File: src/rtl/booth_mul_arbiter_if.sv
// Requester and multiplier bus for the Booth multiplier arbiter.
// slave = the arbiter; master = whoever drives requests and models the multiplier.
interface booth_mul_arbiter_if #(
    parameter int unsigned N_REQ = 4,
    parameter int unsigned W     = 32
);
    logic [N_REQ-1:0]   req;
    logic [N_REQ*W-1:0] a_in;
    logic [N_REQ*W-1:0] b_in;
    logic [N_REQ-1:0]   gnt;
    logic [N_REQ-1:0]   done;
    logic [2*W-1:0]     result;
    logic               err;
    logic               busy;
    logic [W-1:0]       mul_a;
    logic [W-1:0]       mul_b;
    logic               mul_beg;
    logic [2*W-1:0]     mul_c;
    logic               mul_finish;

    modport slave (
        input  req, a_in, b_in, mul_c, mul_finish,
        output gnt, done, result, err, busy, mul_a, mul_b, mul_beg
    );

    modport master (
        output req, a_in, b_in, mul_c, mul_finish,
        input  gnt, done, result, err, busy, mul_a, mul_b, mul_beg
    );
endinterface

File: src/rtl/booth_mul_arbiter.sv
// Round-robin arbiter sharing one multi-cycle signed Booth multiplier among N_REQ requesters,
// with a RUN watchdog and a stale-finish guard.
module booth_mul_arbiter #(
    parameter int unsigned N_REQ   = 4,
    parameter int unsigned W       = 32,
    parameter int unsigned TIMEOUT = 64,
    parameter int unsigned MIN_RUN = 2
) (
    input logic                CLK,
    input logic                RST,
    booth_mul_arbiter_if.slave bus
);
    localparam int unsigned IDX_W = (N_REQ > 1) ? $clog2(N_REQ) : 1;
    localparam int unsigned SUM_W = IDX_W + 1;
    localparam int unsigned CNT_W = $clog2(TIMEOUT + 1);

    typedef enum logic [1:0] {StIdle, StLoad, StRun, StDone} state_e;

    state_e             state_q, state_d;
    logic [IDX_W-1:0]   rr_ptr_q, owner_q, winner, rr_next;
    logic [SUM_W-1:0]   cand;
    logic               found;
    logic [W-1:0]       a_sel, b_sel;
    logic [CNT_W-1:0]   run_cnt_q;
    logic [W-1:0]       mul_a_q, mul_b_q;
    logic [2*W-1:0]     result_q;
    logic               err_q;
    logic               fin_ok, tmo;
    logic [N_REQ-1:0]   owner_oh;

    // Early finish flags may be left over from the previous operation, so ignore them.
    assign fin_ok = bus.mul_finish && (run_cnt_q >= CNT_W'(MIN_RUN));
    assign tmo    = (run_cnt_q == CNT_W'(TIMEOUT - 1));

    // First request at or after rr_ptr, searching upward with wrap.
    always_comb begin
        winner = '0;
        found  = 1'b0;
        cand   = '0;
        for (int unsigned i = 0; i < N_REQ; i++) begin
            cand = {1'b0, rr_ptr_q} + SUM_W'(i);
            if (cand >= SUM_W'(N_REQ)) cand = cand - SUM_W'(N_REQ);
            if (!found && bus.req[cand[IDX_W-1:0]]) begin
                found  = 1'b1;
                winner = cand[IDX_W-1:0];
            end
        end
        a_sel = '0;
        b_sel = '0;
        for (int unsigned i = 0; i < N_REQ; i++) begin
            if (winner == IDX_W'(i)) begin
                a_sel = bus.a_in[i*W +: W];
                b_sel = bus.b_in[i*W +: W];
            end
        end
        rr_next = (winner == IDX_W'(N_REQ - 1)) ? '0 : winner + 1'b1;
    end

    always_ff @(posedge CLK or posedge RST) begin
        if (RST) state_q <= StIdle;
        else     state_q <= state_d;
    end

    always_comb begin
        state_d = state_q;
        unique case (state_q)
            StIdle:  if (found) state_d = StLoad;
            StLoad:  state_d = StRun;
            StRun:   if (fin_ok || tmo) state_d = StDone;
            StDone:  state_d = StIdle;
            default: state_d = StIdle;
        endcase
    end

    always_ff @(posedge CLK or posedge RST) begin
        if (RST) begin
            rr_ptr_q  <= '0;
            owner_q   <= '0;
            run_cnt_q <= '0;
            mul_a_q   <= '0;
            mul_b_q   <= '0;
            result_q  <= '0;
            err_q     <= 1'b0;
        end else begin
            unique case (state_q)
                StIdle: begin
                    if (found) begin
                        mul_a_q  <= a_sel;
                        mul_b_q  <= b_sel;
                        owner_q  <= winner;
                        rr_ptr_q <= rr_next;
                    end
                end
                StLoad: run_cnt_q <= '0;
                StRun: begin
                    run_cnt_q <= run_cnt_q + 1'b1;
                    if (fin_ok) begin
                        result_q <= bus.mul_c;
                        err_q    <= 1'b0;
                    end else if (tmo) begin
                        result_q <= '0;
                        err_q    <= 1'b1;
                    end
                end
                default: ;
            endcase
        end
    end

    always_comb begin
        owner_oh          = '0;
        owner_oh[owner_q] = 1'b1;
        bus.gnt           = '0;
        bus.done          = '0;
        bus.err           = 1'b0;
        bus.busy          = (state_q != StIdle);
        bus.mul_beg       = (state_q == StRun);
        unique case (state_q)
            StLoad: bus.gnt = owner_oh;
            StDone: begin
                bus.done = owner_oh;
                bus.err  = err_q;
            end
            default: ;
        endcase
    end

    assign bus.mul_a  = mul_a_q;
    assign bus.mul_b  = mul_b_q;
    assign bus.result = result_q;
endmodule

File: src/flat_wrapper.sv
// flat-port wrapper written by rule: the top's interface ports become plain ports
module booth_mul_arbiter_flat 
#(
    parameter int unsigned N_REQ   = 4,
    parameter int unsigned W       = 32,
    parameter int unsigned TIMEOUT = 64,
    parameter int unsigned MIN_RUN = 2
)
  (CLK, RST, bus_req, bus_a_in, bus_b_in, bus_mul_c, bus_mul_finish, bus_gnt, bus_done, bus_result, bus_err, bus_busy, bus_mul_a, bus_mul_b, bus_mul_beg);
  booth_mul_arbiter_if #(.N_REQ(N_REQ), .W(W)) bus_i ();
  input logic CLK;
  input logic RST;
  input wire logic [$bits(bus_i.req)-1:0] bus_req;
  input wire logic [$bits(bus_i.a_in)-1:0] bus_a_in;
  input wire logic [$bits(bus_i.b_in)-1:0] bus_b_in;
  input wire logic [$bits(bus_i.mul_c)-1:0] bus_mul_c;
  input wire logic [$bits(bus_i.mul_finish)-1:0] bus_mul_finish;
  output wire logic [$bits(bus_i.gnt)-1:0] bus_gnt;
  output wire logic [$bits(bus_i.done)-1:0] bus_done;
  output wire logic [$bits(bus_i.result)-1:0] bus_result;
  output wire logic [$bits(bus_i.err)-1:0] bus_err;
  output wire logic [$bits(bus_i.busy)-1:0] bus_busy;
  output wire logic [$bits(bus_i.mul_a)-1:0] bus_mul_a;
  output wire logic [$bits(bus_i.mul_b)-1:0] bus_mul_b;
  output wire logic [$bits(bus_i.mul_beg)-1:0] bus_mul_beg;
  assign bus_i.req = bus_req;
  assign bus_i.a_in = bus_a_in;
  assign bus_i.b_in = bus_b_in;
  assign bus_i.mul_c = bus_mul_c;
  assign bus_i.mul_finish = bus_mul_finish;
  assign bus_gnt = bus_i.gnt;
  assign bus_done = bus_i.done;
  assign bus_result = bus_i.result;
  assign bus_err = bus_i.err;
  assign bus_busy = bus_i.busy;
  assign bus_mul_a = bus_i.mul_a;
  assign bus_mul_b = bus_i.mul_b;
  assign bus_mul_beg = bus_i.mul_beg;
  booth_mul_arbiter #(.N_REQ(N_REQ), .W(W), .TIMEOUT(TIMEOUT), .MIN_RUN(MIN_RUN)) u_core (.CLK(CLK), .RST(RST), .bus(bus_i));
endmodule
File: config.mk
export PLATFORM = ihp-sg13g2
export DESIGN_NAME = booth_mul_arbiter_flat
export DESIGN_NICKNAME = d
export VERILOG_FILES = /design/src/rtl/booth_mul_arbiter_if.sv /design/src/rtl/booth_mul_arbiter.sv /design/src/flat_wrapper.sv
export SDC_FILE = /design/constraint.sdc
export NUM_CORES = 1
export LEC_CHECK = 0
export BUFFER_PORTS_ARGS = -buffer_cell sg13g2_buf_2
export CAP_MARGIN = 40
export CORE_ASPECT_RATIO = 1.4
export CORE_MARGIN = 24
export CORE_UTILIZATION = 45
export DETAILED_ROUTE_END_ITERATION = 10
export GPL_ROUTABILITY_DRIVEN = 0
export GPL_TIMING_DRIVEN = 0
export MAX_ROUTING_LAYER = Metal4
export PLACE_DENSITY = 0.77
export SKIP_CTS_REPAIR_TIMING = 1
export SLEW_MARGIN = 30
export SYNTH_ARGS = -nofsm -noshare
export SYNTH_HDL_FRONTEND = slang
export SYNTH_SLANG_ARGS = --single-unit
File: constraint.sdc
create_clock -name CLK -period 3.2 [get_ports CLK]
set_clock_uncertainty 0.05 [all_clocks]
set_input_delay 0.32 -clock CLK [delete_from_list [all_inputs] [get_ports CLK]]
set_output_delay 0.32 -clock CLK [all_outputs]
set_load 0.01 [all_outputs]
File: ihp-sg13g2_excerpts/config.mk
# Excerpt of ihp-sg13g2/config.mk
# A value set with ?= is a default, which the design's own settings replace.
export DONT_USE_CELLS += \
sg13g2_lgcp_1 \
sg13g2_sighold \
sg13g2_slgcp_1 \
sg13g2_dfrbp_2
export IO_PLACER_V ?= Metal2
export IO_PLACER_H ?= Metal3
export MIN_ROUTING_LAYER    ?= Metal2
export MAX_ROUTING_LAYER    ?= Metal5
File: ihp-sg13g2_excerpts/tech.lef
# Excerpt of ihp-sg13g2/lef/sg13g2_tech.lef
LAYER Metal1
  TYPE ROUTING ;
  DIRECTION HORIZONTAL ;
  PITCH 0.42 ;
  WIDTH 0.16 ;
END Metal1
LAYER Metal2
  TYPE ROUTING ;
  DIRECTION VERTICAL ;
  PITCH 0.48 ;
  WIDTH 0.20 ;
END Metal2
LAYER Metal3
  TYPE ROUTING ;
  DIRECTION HORIZONTAL ;
  PITCH 0.42 ;
  WIDTH 0.20 ;
END Metal3
LAYER Metal4
  TYPE ROUTING ;
  DIRECTION VERTICAL ;
  PITCH 0.48 ;
  WIDTH 0.20 ;
END Metal4
LAYER Metal5
  TYPE ROUTING ;
  DIRECTION HORIZONTAL ;
  PITCH 0.42 ;
  WIDTH 0.20 ;
END Metal5
# Excerpt of ihp-sg13g2/lef/sg13g2_stdcell.lef
SITE CoreSite
  CLASS CORE ;
  SIZE 0.48 BY 3.78 ;
END CoreSite
File: ihp-sg13g2_excerpts/setRC.tcl
# Excerpt of ihp-sg13g2/setRC.tcl
# kohm/um and pF/um, for estimates until the routed wires are extracted.
set_layer_rc -layer Metal2 -resistance 2.53519E-03 -capacitance 1.69121E-04
set_layer_rc -layer Metal3 -resistance 1.54329E-03 -capacitance 1.82832E-04
set_layer_rc -layer Metal4 -resistance 6.31424E-04 -capacitance 1.66454E-04
set_layer_rc -layer Metal5 -resistance 6.84051E-04 -capacitance 8.57431E-05
set_wire_rc -signal -resistance 2.07259E-03 -capacitance 1.73072E-04
set_wire_rc -clock -resistance 2.48603E-03 -capacitance 1.44812E-04
File: ihp-sg13g2_excerpts/cells.lib
/* Excerpt of the cell library that the flow read, with its values unchanged. Cells: for some kinds
   of gate, the type with the most instances after synthesis of run 1. It also covers part of the
   worst setup path after layout of run 1. Some of that path's arcs have their delay table, with
   only the index points near the path's slews and loads. The other tables are samples, cut to their
   first index points. Everything else is left out. */
/* ihp-sg13g2/lib/sg13g2_stdcell_typ_1p20V_25C.lib */
library (sg13g2_stdcell_typ_1p20V_25C) {
  delay_model : table_lookup;
  capacitive_load_unit (1,pf);
  leakage_power_unit : "1pW";
  time_unit : "1ns";
  voltage_unit : "1V";
  nom_temperature : 25;
  nom_voltage : 1.2;
  operating_conditions (sg13g2_stdcell_typ_1p20V_25C) {
    process : 1;
    temperature : 25;
    voltage : 1.2;
  }
  lu_table_template (TIMING_DELAY_7x7ds1) {
    variable_1 : input_net_transition;
    variable_2 : total_output_net_capacitance;
  }
  power_lut_template (passive_POWER_7x1ds1) {
    variable_1 : input_transition_time;
  }
  cell (sg13g2_buf_1) {
    area : 7.2576;
    pin (X) {
      direction : "output";
      function : "A";
      timing () {
        related_pin : "A";
        timing_sense : positive_unate;
        timing_type : combinational;
        cell_rise (TIMING_DELAY_7x7ds1) {
          index_1 ("0.0186, 0.0966");
          index_2 ("0.0234, 0.039, 0.0648, 0.108, 0.18, 0.3");
          values ( \
            "0.115315, 0.158891, 0.230819, 0.350969, 0.551218, 0.884669", \
            "0.149228, 0.192875, 0.26469, 0.385024, 0.585176, 0.91895" \
          );
        }
      }
    }
    pin (A) {
      direction : "input";
      capacitance : 0.00226339;
      rise_capacitance : 0.00229273;
      fall_capacitance : 0.00223405;
    }
  }
  cell (sg13g2_dfrbpq_1) {
    area : 48.9888;
    cell_leakage_power : 510.516;
    pin (Q) {
      direction : "output";
      function : "IQ";
      timing () {
        related_pin : "CLK";
        timing_sense : non_unate;
        timing_type : rising_edge;
        cell_rise (TIMING_DELAY_7x7ds1) {
          index_1 ("0.0186, 0.0966");
          index_2 ("0.001, 0.0234, 0.039");
          values ( \
            "0.156312, 0.221556, 0.264872", \
            "0.193883, 0.259702, 0.303134" \
          );
        }
      }
    }
    pin (CLK) {
      direction : "input";
      capacitance : 0.00276968;
      rise_capacitance : 0.00296935;
      fall_capacitance : 0.00253673;
      internal_power () {
        rise_power (passive_POWER_7x1ds1) {
          index_1 ("0.0186, 0.0966, 0.174");
          values ( \
            "0.0110468, 0.0106605, 0.0106869" \
          );
        }
      }
    }
    pin (D) {
      direction : "input";
      capacitance : 0.00141962;
      rise_capacitance : 0.00140953;
      fall_capacitance : 0.00142972;
    }
    pin (RESET_B) {
      direction : "input";
      capacitance : 0.00508666;
      rise_capacitance : 0.00509659;
      fall_capacitance : 0.00507838;
    }
    ff (IQ,IQN) {
      clear : "RESET_B'";
      clocked_on : "CLK";
      next_state : "D";
    }
  }
  cell (sg13g2_inv_1) {
    area : 5.4432;
    cell_leakage_power : 63.0032;
    pin (Y) {
      direction : "output";
      function : "!(A)";
    }
    pin (A) {
      direction : "input";
      capacitance : 0.00286745;
      rise_capacitance : 0.0029192;
      fall_capacitance : 0.00281571;
    }
  }
  cell (sg13g2_nand4_1) {
    area : 10.8864;
    pin (Y) {
      direction : "output";
      function : "!(A*B*C*D)";
      timing () {
        related_pin : "B";
        timing_sense : negative_unate;
        timing_type : combinational;
        cell_fall (TIMING_DELAY_7x7ds1) {
          index_1 ("0.0186, 0.0966, 0.174");
          index_2 ("0.001, 0.0234, 0.039");
          values ( \
            "0.0712232, 0.249198, 0.371532", \
            "0.0971045, 0.281225, 0.404159", \
            "0.115536, 0.311595, 0.435433" \
          );
        }
      }
    }
    pin (A) {
      direction : "input";
      capacitance : 0.00287103;
      rise_capacitance : 0.00290247;
      fall_capacitance : 0.00283958;
    }
    pin (B) {
      direction : "input";
      capacitance : 0.00301034;
      rise_capacitance : 0.00310698;
      fall_capacitance : 0.00291369;
    }
    pin (C) {
      direction : "input";
      capacitance : 0.00302907;
      rise_capacitance : 0.00313842;
      fall_capacitance : 0.00291972;
    }
    pin (D) {
      direction : "input";
      capacitance : 0.00299934;
      rise_capacitance : 0.00312127;
      fall_capacitance : 0.00287742;
    }
  }
  cell (sg13g2_nor2_2) {
    area : 10.8864;
    pin (Y) {
      direction : "output";
      function : "!(A+B)";
      timing () {
        related_pin : "B";
        timing_sense : negative_unate;
        timing_type : combinational;
        cell_rise (TIMING_DELAY_7x7ds1) {
          index_1 ("0.0186, 0.0966");
          index_2 ("0.001, 0.0234, 0.039");
          values ( \
            "0.0310609, 0.0993172, 0.144975", \
            "0.0515849, 0.133242, 0.179925" \
          );
        }
      }
    }
    pin (A) {
      direction : "input";
      capacitance : 0.00580332;
      rise_capacitance : 0.0057576;
      fall_capacitance : 0.00584904;
    }
    pin (B) {
      direction : "input";
      capacitance : 0.00560432;
      rise_capacitance : 0.00575112;
      fall_capacitance : 0.00545751;
    }
  }
  cell (sg13g2_nor2b_2) {
    area : 12.7008;
    pin (Y) {
      direction : "output";
      function : "!(A+!B_N)";
      timing () {
        related_pin : "A";
        timing_sense : negative_unate;
        timing_type : combinational;
        cell_fall (TIMING_DELAY_7x7ds1) {
          index_1 ("0.174, 0.3294, 0.6408");
          index_2 ("0.001, 0.0468");
          values ( \
            "0.0494213, 0.157155", \
            "0.06187, 0.209249", \
            "0.0779327, 0.285803" \
          );
        }
      }
    }
    pin (A) {
      direction : "input";
      capacitance : 0.00567165;
      rise_capacitance : 0.00582798;
      fall_capacitance : 0.00551533;
    }
    pin (B_N) {
      direction : "input";
      capacitance : 0.00268047;
      rise_capacitance : 0.00272502;
      fall_capacitance : 0.00263592;
    }
  }
  cell (sg13g2_o21ai_1) {
    area : 9.072;
    cell_leakage_power : 126.64;
    pin (Y) {
      direction : "output";
      function : "!((A1+A2)*B1)";
      timing () {
        related_pin : "A2";
        timing_sense : negative_unate;
        timing_type : combinational;
        cell_fall (TIMING_DELAY_7x7ds1) {
          index_1 ("0.174, 0.3294, 0.6408");
          index_2 ("0.001, 0.0234");
          values ( \
            "0.0752713, 0.197652", \
            "0.0903018, 0.244209", \
            "0.105905, 0.314431" \
          );
        }
      }
    }
    pin (A1) {
      direction : "input";
      capacitance : 0.00337155;
      rise_capacitance : 0.00346418;
      fall_capacitance : 0.00327892;
    }
    pin (A2) {
      direction : "input";
      capacitance : 0.0033406;
      rise_capacitance : 0.00352754;
      fall_capacitance : 0.00315366;
    }
    pin (B1) {
      direction : "input";
      capacitance : 0.00320963;
      rise_capacitance : 0.00329962;
      fall_capacitance : 0.00311964;
    }
  }
}
The excerpt's cells in the synthesized netlist of run 1
{"cell": "inv_1", "count": 165, "total_area_um2": 898.1}
{"cell": "o21ai_1", "count": 145, "total_area_um2": 1315.4}
{"cell": "dfrbpq_1", "count": 142, "total_area_um2": 6956.4}
{"cell": "nand4_1", "count": 42, "total_area_um2": 457.2}
{"cell": "buf_1", "count": 28, "total_area_um2": 203.2}
{"cell": "nor2b_2", "count": 2, "total_area_um2": 25.4}
{"cell": "nor2_2", "count": 1, "total_area_um2": 10.9}
{"cell": "types not in the excerpt (27)", "count": 533, "total_area_um2": 5974.0}
{"cell": "all cells", "count": 1058, "total_area_um2": 15840.7}

Slew, load and delay along the final worst setup path of run 1
With extracted wires. A load is pins plus wire; the timer also models wire resistance, so a delay can differ from the table's value at that load.
{"block": "layout_launch", "path_type": "reg2reg", "launch_clk_at_ns": 0.3665}
{"cell": "dfrbpq_1", "arc": "CLK to Q", "edges": "rise to rise", "input_wire_delay_ns": 0.0000, "input_transition_ns": 0.0246, "fanout": 1, "load_pF": 0.0092, "arc_delay_ns": 0.1832, "t_out_ns": 0.5498}
{"cell": "buf_8", "arc": "A to X", "edges": "rise to rise", "input_wire_delay_ns": 0.0000, "input_transition_ns": 0.0472, "fanout": 2, "load_pF": 0.0092, "arc_delay_ns": 0.0730, "t_out_ns": 0.6228}
{"cell": "buf_1", "arc": "A to X", "edges": "rise to rise", "input_wire_delay_ns": 0.0001, "input_transition_ns": 0.0196, "fanout": 8, "load_pF": 0.0326, "arc_delay_ns": 0.1413, "t_out_ns": 0.7642}
{"cell": "nand4_1", "arc": "B to Y", "edges": "rise to fall", "input_wire_delay_ns": 0.0002, "input_transition_ns": 0.1385, "fanout": 3, "load_pF": 0.0148, "arc_delay_ns": 0.2247, "t_out_ns": 0.9891}
{"cell": "nor4_2", "arc": "D to Y", "edges": "fall to rise", "input_wire_delay_ns": 0.0001, "input_transition_ns": 0.1978, "fanout": 3, "load_pF": 0.0170, "arc_delay_ns": 0.2104, "t_out_ns": 1.1996}
{"cell": "nor2b_2", "arc": "A to Y", "edges": "rise to fall", "input_wire_delay_ns": 0.0001, "input_transition_ns": 0.2103, "fanout": 2, "load_pF": 0.0158, "arc_delay_ns": 0.0900, "t_out_ns": 1.2897}
{"cell": "nor2_2", "arc": "B to Y", "edges": "fall to rise", "input_wire_delay_ns": 0.0002, "input_transition_ns": 0.0639, "fanout": 1, "load_pF": 0.0095, "arc_delay_ns": 0.0717, "t_out_ns": 1.3616}
{"cell": "buf_8", "arc": "A to X", "edges": "rise to rise", "input_wire_delay_ns": 0.0001, "input_transition_ns": 0.0618, "fanout": 3, "load_pF": 0.0258, "arc_delay_ns": 0.0864, "t_out_ns": 1.4482}
{"cell": "buf_1", "arc": "A to X", "edges": "rise to rise", "input_wire_delay_ns": 0.0001, "input_transition_ns": 0.0276, "fanout": 8, "load_pF": 0.1378, "arc_delay_ns": 0.4344, "t_out_ns": 1.8826}
{"cell": "buf_16", "arc": "A to X", "edges": "rise to rise", "input_wire_delay_ns": 0.0012, "input_transition_ns": 0.5608, "fanout": 3, "load_pF": 0.0206, "arc_delay_ns": 0.1944, "t_out_ns": 2.0783}
{"cell": "buf_1", "arc": "A to X", "edges": "rise to rise", "input_wire_delay_ns": 0.0002, "input_transition_ns": 0.0432, "fanout": 8, "load_pF": 0.0468, "arc_delay_ns": 0.1911, "t_out_ns": 2.2696}
{"cell": "o21ai_1", "arc": "A2 to Y", "edges": "rise to fall", "input_wire_delay_ns": 0.0006, "input_transition_ns": 0.1953, "fanout": 1, "load_pF": 0.0062, "arc_delay_ns": 0.1067, "t_out_ns": 2.3768}
{"block": "layout_capture", "arrival_ns": 2.3769, "required_time_ns": 3.3896, "setup_slack_ns": 1.0127}

==> out/qor.csv, run 1 <==
stage,metric,value,unit
yosys,syn-cell-area,15800,um^2
final_layout,layout_commonest_cell,buf_2,
yosys,synth_nets,1385,
critical_path,crit_fanout,8,
final_layout,areaGrowthSynthToFinish,41.8,%
critical_path,endpoint_kind,register,
critical_path,path_cells,"buf_8, buf_1, nand4_1, nor4_2, nor2b_2, nor2_2, buf_8, buf_1, buf_16, buf_1, o21ai_1",
timing,max_freq,0.457,GHz
place,placedInstanceArea,20900,um^2
final_layout,nFillCells,1815,
timing,slew_viol_final,0,
clock_tree,cts_tree,done,
power,power.leakage,0.937,uW
min_path,hold_path_class,input pin to register,
min_path,hold_path.startpoint,bus_mul_c[0],
yosys,yosys_register_bits,142,
yosys,synthFlopType,dfrbpq_1,
final_layout,antennaDiodeCount,0,
yosys,synth-seq-area-share,43.9,%
timing,post-route-period-util,68.4,%
floorplan,num_rows,58,
clock_tree,htreeDepth,5,
place,dp_hpwl,47600,um
timing,setup_violations,0,
floorplan,fp.coreArea,34700,um^2
critical_path,slowest_stage,buf_1,
final_layout,final_util,64.7,%
routing,vias,10600,
place,port_buffers,461,
critical_path,cpMostUsedCell,buf_1,
routing,routed_wirelength,57200,um
timing,drv_fanout,1,
routing,wl_per_cell,33.6,um
final_layout,layout.cells.non_filler,1701,
global_route,antenna_found_initial,0,
status,outcome,"complete, but fails checks",
power,power_density,442,nW/um^2
global_route,grt_usage,18.1,%
flow_run,drv_cap,0,
critical_path,crit_start,u_core.run_cnt_q[1],
floorplan,ios,466,
floorplan,start_util,45.6,%
global_route,grt_first_pass_wirelength,81500,um
routing,drt_drc_violations_left,0,
routing,postRouteAntennaNets,0,
power,ir_drop,6.57,mV
global_route,grt_pass1_vias,10700,
yosys,synth_cell_types,34,
critical_path,path_class,register to register,
floorplan,die_area,55800,um^2
floorplan,fp.dieH,270,um
floorplan,die_w,207,um
final_layout,nets,2016,
yosys,synth.avg_cell_area,15.0,um^2
clock_tree,cts.sinks,142,
timing,slew_headroom,77.6,%
floorplan,nWellTaps,0,
critical_path,startpoint_type,register,
timing,fin_crit,2.19,ns
final_layout,layout_common_cells,"501 x buf_2, 179 x inv_1, 147 x buf_1",
critical_path,worst_ep_required_time,3.39,ns
critical_path,slowest_delay,0.43,ns
clock_tree,root_buffer,buf_8,
clock_tree,cts_buffer_depth,3,
timing,report.final.hold_viol_count,0,
routing,firstDrtPassIters,4,
clock_tree,clk_latency,0.37,ns
final_layout,seq_area,6960,um^2
yosys,synthCells,1058,
routing,vias_per_cell,6.25,
status,violations,fanout limit,
power,power,9940,uW
final_layout,multiInputGateArea,6400,um^2
yosys,synth_warnings,1,
routing,first_iter_violations,705,
timing,rsz0062_at_grt,false,
final_layout,fin_area,22500,um^2
clock_tree,cts_buffers,49,
critical_path,rr_startpoint,u_core.run_cnt_q[1],
critical_path,crit_arrival,2.38,ns
place,dp.cells,1638,
global_route,grt_max_degree,17,
global_route,grt_overflow_total,0,
final_layout,drive_above_1_share,35.3,%
clock_tree,clk_pin_slew,0.02,ns
timing,worst_pin_slew,0.561,ns
per-layer routing:
metal / routed length, um / track usage (%) / up-vias
Metal5: 0 / - / -
Metal4: 3280 / 0.605 / 0
Metal3: 26800 / 21.4 / 496
Metal2: 27100 / 31.6 / 5045
Metal1: - / - / 5096
per-stage QoR:
| step | hold WS (ns) | TNS [ns] | setup WS, ns |
|---|---|---|---|
| floorplan | 0.216 | 0 | 0.200 |
| global placement | 0.234 | -123.96 | -0.932 |
| detailed placement | 0.237 | 0 | 0.883 |
| CTS | 0.0273 | 0 | 0.989 |
| global route | 0.0129 | 0 | 0.802 |
| finish | 0.0557 | 0 | 1.01 |
final timing paths:
check | slack (ns) | end | cells after the start
max in group asynchronous | 1.71 | u_core.bus.result[40] | 7
hold reg to reg | 0.24 | u_core.bus.mul_b[9] | 2
setup / recovery | 1.01 | u_core.bus.result[34] | 11
min in group asynchronous | 0.49 | u_core.owner_q[0] | 4
setup reg to reg | 1.01 | u_core.bus.result[34] | 11
hold / removal | 0.06 | u_core.bus.result[0] | 3
area by class of cell:
cell class              count  area share [%]
inverters                 165            4.00
multi-input cells         641            28.5
flip-flops and latches    142            31.0
clock buffers              49            6.69
plain buffers             110            7.08
repair buffers            580            22.5
clock inverters            14           0.339
state kept, by name (all words and copies together) (netlist names):
name and flops:
u_core.rr_ptr_q 2, u_core.state_q 2, u_core.run_cnt_q 7, u_core.owner_q 2
u_core.bus.mul_b 32, u_core.bus.mul_a 32, u_core.err_q 1, u_core.bus.result 64
cell families (layout without fill, tap and decap cells):
kind of cell	after synthesis	count (layout)	synth area share (%)
muxes	1	1	0.115
xor gates and xnor gates	2	2	0.183
and+or+nand+nor	279	279	16.3
buffers and inverters	275	918	15.7
AOI/OAI and AO/OA	359	359	23.8
DFF	142	142	43.9
cells in the mapped netlist, types with 3 or more instances:
library cell	number	area share [%]
nand2_1	75	3.4
a22oi_1	69	4.7
nand4_1	42	2.9
nor3_1	7	0.40
a21oi_1	72	4.1
nor2b_1	7	0.40
buf_16	7	2.0
dfrbpq_1	142	44
buf_8	22	3.3
buf_4	13	1.2
and3_1	25	2.0
nand2b_1	7	0.40
nor2_1	16	0.73
buf_1	28	1.3
nand3_1	44	2.5
a221oi_1	68	6.2
a21o_1	4	0.32
buf_2	40	2.3
or2_1	43	2.5
inv_1	165	5.7
o21ai_1	145	8.3
and2_1	3	0.17
where the power goes:
group | internal (uW) | switching (uW)
Clock | 1490 | 681
Combinational | 1750 | 2160
Sequential | 3580 | 267
Total | 6820 | 3110
critical path: cells and delay by family (launching register included):
family	cells	cell delay (ns)
compound gates	1	0.11
flops	1	0.18
buf+inv	6	1.11
simple gates	4	0.59
No activity file was read; power rests on OpenSTA's default activity.
==> inputs of run 2 (changes only) <==
Settings changed: ABC_AREA set to 1, PLACE_DENSITY 0.77 to 0.78.
Clock period 3.2 ns to 2.1 ns, I/O delays scaled along.
==> out/qor.csv, run 2 <==
stage,metric,value,unit,change
timing,post-route-period-util,97.9,%,was 68.4%
critical_path,cpMostUsedCell,buf_4,,was buf_1
final_layout,drive_above_1_share,33.1,%,was 35.3%
clock_tree,clk_latency,0.36,ns,was 0.37 ns
final_layout,largest_reg_flops,64,,unchanged
timing,setup_violations,0,,unchanged
critical_path,endpoint_kind,register,,unchanged
yosys,synth.top_cell.area_share,46.4,%,was 43.9%
timing,report.final.hold_viol_count,0,,unchanged
clock_tree,clk_pin_slew,0.03,ns,was 0.02 ns
timing,max_freq,0.487,GHz,was 0.457 GHz
status,violations,fanout limit,,unchanged
routing,wl_per_cell,35.2,um,was 33.6 um
final_layout,areaGrowthSynthToFinish,51.3,%,was 41.8%
floorplan,fp.dieH,264,um,was 270 um
yosys,synthFlopType,dfrbpq_1,,unchanged
yosys,synth.avg_cell_area,13.5,um^2,was 15.0 um^2
yosys,synth-seq-area-share,46.4,%,was 43.9%
yosys,yosysTopAreaCell,dfrbpq_1,,unchanged
clock_tree,cts_buffers,49,,unchanged
critical_path,startpoint_type,register,,unchanged
final_layout,antennaDiodeCount,0,,unchanged
yosys,yosys-top-cells-area,"dfrbpq_1 46%, nand2_1 12%, nand3_1 10%",,"was dfrbpq_1 44%, o21ai_1 8.3%, a221oi_1 6.2%"
floorplan,ios,466,,unchanged
final_layout,layout.cells.non_filler,1800,,was 1701
timing,slew_headroom,86.4,%,was 77.6%
floorplan,die_w,202,um,was 207 um
timing,drv_fanout,1,,unchanged
routing,firstDrtPassIters,5,,was 4
critical_path,slowest_stage,dfrbpq_2,,was buf_1
clock_tree,htreeDepth,5,,unchanged
min_path,hold_path_class,input pin to register,,unchanged
global_route,grt_usage,19.2,%,was 18.1%
global_route,grt_first_pass_wirelength,81100,um,was 81500 um
routing,vias_per_cell,6.01,,was 6.25
routing,postRouteAntennaNets,0,,unchanged
floorplan,num_rows,56,,was 58
critical_path,slowest_delay,0.20,ns,was 0.43 ns
timing,slew_viol_final,0,,unchanged
global_route,grt_overflow_total,0,,unchanged
global_route,grt_max_degree,17,,unchanged
yosys,yosys_register_bits,142,,unchanged
yosys,synth_warnings,1,,unchanged
final_layout,layout_common_cells,"492 x buf_2, 248 x nand2_1, 165 x nand3_1",,"was 501 x buf_2, 179 x inv_1, 147 x buf_1"
yosys,synth_cell_types,24,,was 34
yosys,synthCells,1111,,was 1058
yosys,synth_common_cells,"249 x nand2_1, 165 x nand3_1, 142 x dfrbpq_1",,"was 165 x inv_1, 145 x o21ai_1, 142 x dfrbpq_1"
global_route,antenna_found_initial,0,,unchanged
routing,routed-wl-metal3,28600,um,was 26800 um
final_layout,nets,2115,,was 2016
yosys,synth_nets,1438,,was 1385
routing,first_iter_violations,936,,was 705
routing,routed_wirelength,63300,um,was 57200 um
global_route,grt_pass1_vias,10100,,was 10700
yosys,yosysMostFrequentCell,nand2_1,,was inv_1
critical_path,crit_fanout,8,,unchanged
critical_path,worst_ep_required_time,2.29,ns,was 3.39 ns
critical_path,path_cells,"buf_8, buf_4, xnor2_1, nand2_1, nand2_2, nor2_1, nor2_1, inv_1, nand2_2, buf_8, buf_4, buf_8, buf_4, buf_4, buf_4, nand3_1, nand3_1, nor2b_1, nor2_1",,"was buf_8, buf_1, nand4_1, nor4_2, nor2b_2, nor2_2, buf_8, buf_1, buf_16, buf_1, o21ai_1"
floorplan,fp.coreArea,32600,um^2,was 34700 um^2
clock_tree,root_buffer,buf_8,,unchanged
routing,drt_drc_violations_left,0,,unchanged
floorplan,die_area,53400,um^2,was 55800 um^2
place,dp.cells,1673,,was 1638
floorplan,start_util,46.0,%,was 45.6%
place,port_buffers,465,,was 461
routing,vias,10800,,was 10600
final_layout,layout_commonest_cell,buf_2,,unchanged
routing,metal2Wirelength,30000,um,was 27100 um
clock_tree,cts_tree,done,,unchanged
clock_tree,cts.sinks,142,,unchanged
flow_run,drv_cap,0,,unchanged
status,outcome,"complete, but fails checks",,unchanged
place,dp_hpwl,48200,um,was 47600 um
floorplan,nWellTaps,0,,unchanged
clock_tree,cts_buffer_depth,3,,unchanged
yosys,syn-cell-area,15000,um^2,was 15800 um^2
routing,metal4_length,4680,um,was 3280 um
timing,worst_pin_slew,0.342,ns,was 0.561 ns
critical_path,path_class,register to register,,unchanged
timing,fin_crit,2.06,ns,was 2.19 ns
critical_path,crit_arrival,2.25,ns,was 2.38 ns
==> run 2: cell count changes after synthesis, sizes merged, moves of 41 or more <==
cell,change
o21ai,-77
nand4,-41
a22oi,-69
nor2b,+90
nand2,+174
or2,-43
nor3,+45
nor2,+63
a221oi,-68
nand3,+121
inv,-70
==> run 2: final timing paths <==
| kind | start | to | slack [ns] | cells past startpoint |
|---|---|---|---|---|
| min | bus_b_in[120] | u_core.bus.mul_b[24] | 0.06 | 5 |
| min in group asynchronous | RST | u_core.bus.result[16] | 0.38 | 4 |
| max reg2reg | u_core.rr_ptr_q[0] | u_core.bus.mul_a[7] | 0.04 | 19 |
| max in group asynchronous | RST | u_core.bus.mul_a[15] | 0.98 | 6 |
| max | u_core.rr_ptr_q[0] | u_core.bus.mul_a[7] | 0.04 | 19 |
| min reg2reg | u_core.bus.result[19] | u_core.bus.result[19] | 0.26 | 2 |
==> run 2: layout make-up <==
type                    count  area (um^2)
fillers                  1556         9940
plain buffers              76          793
clock buffers              49         1500
inverters                  95          526
multi-input cells         798         6740
clock inverters            14         76.2
flip-flops and latches    142         6960
repair buffers            626         6080
==> run 2: cells by family (layout without fill, tap and decap cells) <==
group	after synthesis	in the layout	synth area share, %
buffers and inverters	171	860	8.75
AND/OR/NAND/NOR	691	691	38.1
XOR/XNOR	2	2	0.194
flip-flops	142	142	46.4
AO/OA/AOI/OAI	105	105	6.56
==> run 2: through the flow <==
step / util, % / instance area [um^2] / TNS, ns / setup slack, ns / hold slack [ns]
floorplan: - / 15000 / 0 / 0.395 / 0.221
global placement: 58.9 / 19200 / -19.02 / -0.192 / 0.234
detailed placement: 61.1 / 19900 / -11.79 / -0.362 / 0.240
CTS: 65.9 / 21500 / -12.72 / -0.380 / -0.0609
global route: 69.5 / 22700 / -0.765 / -0.0685 / 0.0416
finish: 69.5 / 22700 / 0 / 0.0446 / 0.0648
==> run 2: metal layers <==
layer | vias up | global-route usage, % | share of wire (%)
Metal5 | - | - | 0
Metal1 | 5036 | - | -
Metal3 | 637 | 22.8 | 45
Metal2 | 5139 | 33.3 | 47
Metal4 | 0 | 0.538 | 7.4
==> run 2: worst max-delay path, delay by kind of cell (launching register included) <==
family | cells | cell delay [ns]
buf+inv | 9 | 0.91
simple gates | 9 | 0.64
flops | 1 | 0.20
xor+xnor | 1 | 0.15
Power of run 2 is not shown: default switching activity piles up to over one toggle a cycle in this logic, so the estimate is an artifact.
==> inputs of run 3 (changes only) <==
Settings changed: ABC_AREA 1 to not set, PLACE_DENSITY 0.78 to 0.77, SETUP_SLACK_MARGIN set to 0.2.
==> out/qor.csv, run 3 (synthesis results as in run 1) <==
stage,metric,value,unit,change
status,outcome,"complete, but fails checks",,unchanged
status,violations,fanout limit,,unchanged
global_route,grt_max_degree,17,,unchanged
flow_run,drv_cap,0,,unchanged
critical_path,rrSetupSlack,0.27,ns,was 0.04 ns
clock_tree,cts_buffer_depth,3,,unchanged
critical_path,worst_ep_required_time,2.28,ns,was 2.29 ns
place,placedInstanceArea,20900,um^2,was 19900 um^2
clock_tree,htreeDepth,5,,unchanged
min_path,holdPathEnd,u_core.bus.mul_a[7],,was u_core.bus.mul_b[24]
timing,fin_crit,1.83,ns,was 2.06 ns
place,dp_hpwl,47900,um,was 48200 um
clock_tree,clk_pin_slew,0.03,ns,about the same
final_layout,largest_reg_flops,64,,unchanged
critical_path,critPathBufInv,6,,was 9
critical_path,cp_top_family,buffers and inverters,,unchanged
critical_path,path_cells,"buf_8, buf_1, or4_1, o21ai_1, nor2_2, buf_4, buf_1, buf_1, buf_1, nand2_1, o21ai_1",,"was buf_8, buf_4, xnor2_1, nand2_1, nand2_2, nor2_1, nor2_1, inv_1, nand2_2, buf_8, buf_4, buf_8, buf_4, buf_4, buf_4, nand3_1, nand3_1, nor2b_1, nor2_1"
timing,slew_headroom,89.3,%,was 86.4%
timing,slew_viol_final,0,,unchanged
critical_path,reg2regPathDepth,11,,was 19
global_route,grt_pass1_vias,10600,,was 10100
routing,wl_per_cell,35.2,um,about the same
timing,report.final.hold_viol_count,0,,unchanged
routing,postRouteAntennaNets,0,,unchanged
final_layout,final_util,67.8,%,was 69.5%
routing,routed-wl-metal3,28200,um,was 28600 um
place,port_buffers,461,,was 465
place,dp_worst_setup_slack,-0.0835,ns,was -0.362 ns
power,power.leakage,0.910,uW,
critical_path,cpMostUsedCell,buf_1,,was buf_4
critical_path,path_class,register to register,,unchanged
routing,first_iter_violations,1041,,was 936
timing,max_freq,0.547,GHz,was 0.487 GHz
critical_path,timing.rr.end,u_core.bus.result[21],,was u_core.bus.mul_a[7]
global_route,grt_first_pass_wirelength,82400,um,was 81100 um
routing,routed_wirelength,62200,um,was 63300 um
critical_path,rr_startpoint,u_core.run_cnt_q[1],,was u_core.rr_ptr_q[0]
critical_path,crit_arrival,2.01,ns,was 2.25 ns
min_path,hold_path_class,input pin to register,,unchanged
timing,final.setup.worst_slack,0.271,ns,was 0.0446 ns
routing,vias_per_cell,6.38,,was 6.01
floorplan,fp.coreArea,34700,um^2,was 32600 um^2
clock_tree,cts_tree,done,,unchanged
final_layout,layout_common_cells,"513 x buf_2, 178 x inv_1, 145 x o21ai_1",,"was 492 x buf_2, 248 x nand2_1, 165 x nand3_1"
floorplan,die_area,55800,um^2,was 53400 um^2
floorplan,ios,466,,unchanged
global_route,grt_usage,18.5,%,was 19.2%
critical_path,startpoint_type,register,,unchanged
place,dp.cells,1637,,was 1673
critical_path,crit_fanout,8,,unchanged
clock_tree,root_buffer,buf_8,,unchanged
clock_tree,cts.sinks,142,,unchanged
timing,setup_violations,0,,unchanged
floorplan,fp.dieH,270,um,was 264 um
floorplan,num_rows,58,,was 56
final_layout,fin_area,23600,um^2,was 22700 um^2
floorplan,die_w,207,um,was 202 um
routing,metal2Wirelength,29700,um,was 30000 um
routing,drt_drc_violations_left,0,,unchanged
critical_path,slowest_stage,buf_1,,was dfrbpq_2
final_layout,areaGrowthSynthToFinish,48.7,%,was 51.3%
final_layout,layout.cells.non_filler,1766,,was 1800
clock_tree,clk_latency,0.37,ns,was 0.36 ns
floorplan,nWellTaps,0,,unchanged
global_route,grt_overflow_total,0,,unchanged
timing,post-route-period-util,87.1,%,was 97.9%
min_path,worstHoldPathCells,3,,was 5
power,ir_drop,8.84,mV,
timing,worst_pin_slew,0.268,ns,was 0.342 ns
timing,rsz0062_at_grt,false,,
power,power_density,656,nW/um^2,
final_layout,layout_commonest_cell,buf_2,,unchanged
min_path,hold_path.startpoint,bus_a_in[7],,was bus_b_in[120]
timing,fin_tns_setup,0,ns,unchanged
critical_path,endpoint_kind,register,,unchanged
global_route,antenna_found_initial,0,,unchanged
clock_tree,cts_buffers,49,,unchanged
final_layout,nets,2081,,was 2115
final_layout,drive_above_1_share,34.8,%,was 33.1%
routing,firstDrtPassIters,5,,unchanged
timing,drv_fanout,1,,unchanged
critical_path,slowest_delay,0.21,ns,was 0.20 ns
routing,metal4_length,4330,um,was 4680 um
floorplan,start_util,45.6,%,was 46.0%
final_layout,antennaDiodeCount,0,,unchanged
routing,vias,11300,,was 10800
-- run 3: changes by cell type in the layout (fill, tap and decap cells not counted), sizes merged, moves of 45 or more --
cell    change
nand2     -174
nand3     -121
nor2b      -90
o21ai      +77
inv        +70
a22oi      +69
a221oi     +68
nor2       -63
buf        +53
nor3       -45
-- run 3: where the power goes --
part | total (uW) | internal, uW | switching (uW)
combinational | 6180 | 2730 | 3450
sequential | 5920 | 5460 | 456
clock | 3350 | 2280 | 1070
total | 15400 | 10500 | 4980
-- run 3: worst min-delay path, delay by kind of cell --
family | cells | cell delay, ns
buf+inv | 1 | 0.05
compound gates | 2 | 0.13
-- run 3: final cells by class --
cell class | count | area, um^2
clock buffer | 49 | 1500
sequential | 142 | 6960
inverter | 165 | 900
fill | 1666 | 11200
buffer | 110 | 1590
timing repair buffer | 645 | 6130
clock inverter | 14 | 76.2
multi-input combinational | 641 | 6400
-- run 3: through the flow --
step	total power [uW]	hold slack (ns)
detailed placement	11800	0.235
floorplan	9230	0.216
CTS	15200	-0.0780
global route	16200	0.00879
finish	15400	0.0339
global placement	11300	0.235
-- run 3: layer usage --
layer / track usage [%] / vias up / part of all wire [%]
Metal3: 21.7 / 611 / 45
Metal2: 32.1 / 5431 / 48
Metal4: 0.762 / 0 / 6.9
Metal1: - / 5229 / -
Metal5: - / - / 0
-- run 3: worst max path at each step --
| stage | depth (start not counted) | from | slack [ns] | endpoint |
|---|---|---|---|---|
| after floorplan | 1 | RST | 0.39 | u_core.bus.mul_a[0] |
| after global routing | 11 | u_core.run_cnt_q[1] | 0.16 | u_core.bus.result[51] |
| after global placement | 2 | RST | -0.25 | u_core.bus.mul_a[27] |
| final | 11 | u_core.run_cnt_q[1] | 0.27 | u_core.bus.result[21] |
| after CTS | 11 | u_core.run_cnt_q[1] | -0.11 | u_core.bus.result[60] |
| after detailed placement | 11 | u_core.run_cnt_q[1] | -0.08 | u_core.bus.result[43] |
